==> config.mk <==
export PLATFORM = ihp-sg13g2
export DESIGN_NAME = mips_regfile_sb
export DESIGN_NICKNAME = d
export VERILOG_FILES = /design/src/rtl/mips_pkg.sv /design/src/rtl/mips_sb_pending.sv /design/src/rtl/mips_regfile_sb.sv
export SDC_FILE = /design/constraint.sdc
export NUM_CORES = 2
export LEC_CHECK = 0
export BUFFER_PORTS_ARGS = -buffer_cell sg13g2_buf_2
export CAP_MARGIN = 20
export CORE_ASPECT_RATIO = 0.8
export CORE_MARGIN = 18
export CORE_UTILIZATION = 67
export CTS_CLUSTER_SIZE = 7
export DETAILED_ROUTE_END_ITERATION = 10
export HOLD_SLACK_MARGIN = 0.1
export PLACE_DENSITY = 0.93
export SLEW_MARGIN = 20
export SYNTH_ARGS = -nofsm -noshare
export SYNTH_HDL_FRONTEND = slang
export SYNTH_SLANG_ARGS = --single-unit
==> constraint.sdc <==
create_clock -name clk -period 2.29 [get_ports clk]
set_input_delay 0.1145 -clock clk [delete_from_list [all_inputs] [get_ports clk]]
set_output_delay 0.1145 -clock clk [all_outputs]
set_load 0.01 [all_outputs]
==> src/rtl/mips_pkg.sv <==
// Shared constants and types for the MIPS register file slice.
package mips_pkg;

    localparam int DW = 32;
    localparam int AW = 5;

    localparam logic [4:0] REG_ZERO = 5'd0;
    localparam logic [4:0] REG_RA   = 5'd31;

    typedef logic [AW-1:0] reg_addr_t;

endpackage : mips_pkg

==> src/rtl/mips_sb_pending.sv <==
// Pending-write scoreboard: one bit per register, set at issue and cleared at
// write-back. Also provides the busy lookup for the two read ports.
module mips_sb_pending
    import mips_pkg::*;
#(
    parameter int AW     = mips_pkg::AW,
    parameter int BYPASS = 1
) (
    input  logic          clk,
    input  logic          rst_n,
    input  logic          issue_valid,
    input  logic [AW-1:0] issue_wa,
    input  logic          we,
    input  logic [AW-1:0] wa,
    input  logic          flush,
    input  logic [AW-1:0] ra1,
    input  logic [AW-1:0] ra2,
    output logic          busy1,
    output logic          busy2
);

    localparam int NREG = 2 ** AW;
    localparam logic [AW-1:0] ZERO_ADDR = AW'(REG_ZERO);

    logic [NREG-1:0] r_pending;
    logic [NREG-1:0] w_pending_next;
    logic            w_set;
    logic            w_clr;
    logic            w_sat1;
    logic            w_sat2;

    assign w_set = issue_valid && (issue_wa != ZERO_ADDR);
    assign w_clr = we && (wa != ZERO_ADDR);

    // Apply flush, then clear, then set, so a new issue always wins over both.
    always_comb begin
        w_pending_next = flush ? '0 : r_pending;
        if (w_clr) begin
            w_pending_next[wa] = 1'b0;
        end
        if (w_set) begin
            w_pending_next[issue_wa] = 1'b1;
        end
    end

    always_ff @(posedge clk or negedge rst_n) begin
        if (!rst_n) begin
            r_pending <= '0;
        end else begin
            r_pending <= w_pending_next;
        end
    end

    assign w_sat1 = (BYPASS != 0) && we && (wa == ra1);
    assign w_sat2 = (BYPASS != 0) && we && (wa == ra2);

    assign busy1 = r_pending[ra1] && !w_sat1;
    assign busy2 = r_pending[ra2] && !w_sat2;

endmodule : mips_sb_pending

==> src/rtl/mips_regfile_sb.sv <==
// 32x32 MIPS register file with two combinational read ports, one write port,
// optional write-to-read forwarding and a pending-write scoreboard.
module mips_regfile_sb
    import mips_pkg::*;
#(
    parameter int DW     = mips_pkg::DW,
    parameter int AW     = mips_pkg::AW,
    parameter int BYPASS = 1
) (
    input  logic          clk,
    input  logic          rst_n,
    input  logic [AW-1:0] ra1,
    input  logic [AW-1:0] ra2,
    output logic [DW-1:0] rd1,
    output logic [DW-1:0] rd2,
    input  logic          we,
    input  logic [AW-1:0] wa,
    input  logic [DW-1:0] wd,
    input  logic          issue_valid,
    input  logic [AW-1:0] issue_wa,
    input  logic          flush,
    output logic          busy1,
    output logic          busy2
);

    localparam int NREG = 2 ** AW;
    localparam logic [AW-1:0] ZERO_ADDR = AW'(REG_ZERO);

    logic [DW-1:0] r_regs [NREG];
    logic          w_wr;
    logic          w_byp1;
    logic          w_byp2;

    assign w_wr = we && (wa != ZERO_ADDR);

    // Register 0 is never written, so it stays at its reset value of zero.
    always_ff @(posedge clk or negedge rst_n) begin
        if (!rst_n) begin
            for (int i = 0; i < NREG; i++) begin
                r_regs[i] <= '0;
            end
        end else if (w_wr) begin
            r_regs[wa] <= wd;
        end
    end

    assign w_byp1 = (BYPASS != 0) && w_wr && (wa == ra1);
    assign w_byp2 = (BYPASS != 0) && w_wr && (wa == ra2);

    always_comb begin
        rd1 = '0;
        rd2 = '0;
        if (ra1 != ZERO_ADDR) begin
            rd1 = w_byp1 ? wd : r_regs[ra1];
        end
        if (ra2 != ZERO_ADDR) begin
            rd2 = w_byp2 ? wd : r_regs[ra2];
        end
    end

    mips_sb_pending #(
        .AW     (AW),
        .BYPASS (BYPASS)
    ) u_pending (
        .clk         (clk),
        .rst_n       (rst_n),
        .issue_valid (issue_valid),
        .issue_wa    (issue_wa),
        .we          (we),
        .wa          (wa),
        .flush       (flush),
        .ra1         (ra1),
        .ra2         (ra2),
        .busy1       (busy1),
        .busy2       (busy2)
    );

endmodule : mips_regfile_sb

==> results.toml <==
[routing]
drc = 0
drt_iter0_markers = 7205
drt.antenna.violating_nets = 0
dr.pass1.iters = 5
dr_total_vias = 48786
wl_um = 326800
avgRoutedWirePerCell_um = 65.42
viasPerCell = 9.767

[logic_synthesis]
synth_compound_area_share_pct = 4.497
synth_fp_nets = 4267
yosysUniqueCellTypes = 37
ys_warn_count = 1
synthCells = 4210
yosysMostFrequentCell = "mux2_1"
yosysSeqAreaShare_pct = 47.68
synth_top_flop_cell = "dfrbpq_1"
netlist_area_mm2 = 0.1052
synthTopCellsByCount = "mux2_1 (1143), dfrbpq_1 (1024), mux4_1 (432)"
synth_comb_area_leader = "multiplexers"
syn_area_per_cell_um2 = 24.99
synth_area_leaders = "dfrbpq_1 (48%), mux2_1 (20%), mux4_1 (16%)"
synth_mux_area_share_pct = 35.36
synthXorXnorAreaFrac_pct = 0.1242
synth_top_area_cell = "dfrbpq_1"
synth_top_area_share_pct = 47.68
synth_seq_cells = 1024
synthSimpleGateAreaFrac_pct = 4.943

[clock_network]
ctsHtreeMaxLevel = 5
clk_root_buffer_cell = "buf_16"
cts_setup_buffers = 0
clk_pin_slew_ns = 0.02
insertion_delay_ns = 0.41
cts_made_buffers = 196
cts.sinks = 1024
ctsResizeCount = 0
cts_tree = "done"
clk_path_buf_depth = 4

[worst_hold_path]
min_path_type = "input port to asynchronous set/reset pin"

[timing]
fin_hold_ws_ns = 0.1997
rsz0062_at_grt = "false"
setup_viol = 0
finalCriticalPeriod_ns = 2.219
fin_skew_ns = 0
post-route-period-util_pct = 96.91
final.setup.tns_ns = 0
max_slew_margin_pct = 63.46
final-hold-violation-count = 0
slew_violations = 0
max_freq_mhz = 450.6
drv_fanout = 1
max_slew.worst_pin.slew_ns = 0.9162

[floorplan]
die_area_mm2 = 0.1870
dieHeight_um = 390.4
n_tap_cell = 0
start_util_pct = 67.62
fp.coreArea_mm2 = 0.1556
io_pins = 123
die_x_um = 479.0
row_count = 93

[finish]
drive_above_1_share_pct = 12.20
utilization_pct = 75.24
fin_nets = 5038
fillers = 4782
fin_cells = 4995
multi_input_area_mm2 = 0.04726
register_area_mm2 = 0.05016
area_delta_synth_final_pct = 11.27

[power]
p_leak_nw = 3613
pwr-share-clk_pct = 33.9
pwr-share-comb_pct = 13.2
p_switching_w = 0.01230
swShare_pct = 21.06
p_int_w = 0.04611
power_density_mw_per_mm2 = 499.0
p_seq_share_pct = 52.9
ir_drop_v = 0.008118

[placed_design]
dp.cells = 4738
dp_hpwl_um = 207300
io_buffers = 122
gp_congestion = 0.5695

[critical_path]
endpoint_kind = "primary output"
worstPathArrival_ns = 2.10
cp_max_fo = 8
critical_path_class = "input port to primary output"
crit_required_ns = 2.18
start_kind = "input port"

[run]
drv_cap = 0

[grt]
antenna_found_initial = 4
grt_max_degree = 17
grt_pass1_wl_um = 450800
grt_overflow_total = 0
grt_pass1_vias = 46028
grt.total_usage_pct = 21.80

[status]
violations = "max-fanout violations"
outcome = "finished, violations left"
## per-stage QoR
| stage | instance area [µm²] | setup WS (ns) | power (W) |
|---|---|---|---|
| floorplan | 105200 | 1.062 | 0.03502 |
| global placement | 106800 | 0.2154 | 0.03702 |
| detailed placement | 106800 | 0.1836 | 0.03749 |
| CTS | 117100 | 0.1675 | 0.05741 |
| global route | 117100 | 0.04400 | 0.05910 |
| finish | 117100 | 0.07065 | 0.05842 |
## worst paths after layout
kind,start,end,slack [ns],depth (start not counted)
hold / removal,rst_n,r_regs[430]$_DFFE_PN0P_,0.20,2
hold reg to reg,r_regs[782]$_DFFE_PN0P_,r_regs[782]$_DFFE_PN0P_,0.31,2
max in group asynchronous,rst_n,r_regs[978]$_DFFE_PN0P_,1.23,5
setup reg to reg,u_pending.r_pending[29]$_DFF_PN0_,u_pending.r_pending[29]$_DFF_PN0_,1.29,4
setup / recovery,ra2[0],rd2[11],0.07,10
min in group clk,wa[0],r_regs[917]$_DFFE_PN0P_,0.21,4
## critical path, cell delays in order
cell     delay [ns]
buf_2          0.15
buf_2          0.17
nor2b_1        0.13
buf_1          0.36
buf_2          0.29
a22oi_1        0.16
nor3_1         0.22
nor2_1         0.16
o21ai_1        0.19
buf_2          0.14
## flip-flops by register name, summed over array words and instances, names as in the netlist
name	count
u_pending.r_pending	32
r_regs	992
## layout by cell type, fill, tap and decap left out, drive strengths merged, types with 45 or more instances in the layout
cell type	count
mux2	1143
nand2b	48
buf	1271
dlygate4sd3	45
o21ai	238
mux4	432
a221oi	103
a22oi	74
dfrbpq	1024
nor2b	61
nor2	183
nand2	114
## what timing repair did
item | CTS | global route
endpoints found under the setup margin | 0 | 0
endpoints found under the hold margin | 212 | 0
hold buffers | 45 | 0
## power by group through the flow
stage	Clock (W)	Sequential, W	Combinational [W]
3_5_place_dp	0	0.0306	0.00693
3_3_place_gp	0	0.0303	0.00669
2_1_floorplan	0	0.0298	0.00520
6_report	0.0198	0.0309	0.00769
4_1_cts	0.0194	0.0306	0.00737
5_1_grt	0.0202	0.0310	0.00794
## final cells by class
cell class / instances / area share (%)
repair buffers: 1106 / 8.463
multi-input cells: 2618 / 40.37
clock buffers: 210 / 8.137
flip-flops and latches: 1024 / 42.85
diodes: 2 / 0.009300
inverters: 35 / 0.1643
## cell families (layout without fill, tap and decap cells)
family | count (synthesis) | count (layout)
AO/OA/AOI/OAI | 441 | 441
XOR/XNOR | 9 | 9
buffers and inverters | 568 | 1351
flip-flops | 1024 | 1024
multiplexers | 1575 | 1575
other | 0 | 2
AND/OR/NAND/NOR | 593 | 593
## layer usage
layer | routed length, µm | share of wire [%] | track usage, % | up-vias
Metal5 | 5402 | 1.7 | 0.6121 | -
Metal4 | 60960 | 19 | 8.066 | 514
Metal3 | 131400 | 40 | 31.73 | 5933
Metal2 | 129100 | 39 | 49.17 | 23677
Metal1 | - | - | - | 18662
Note: power is estimated with default switching activity, not from simulation.
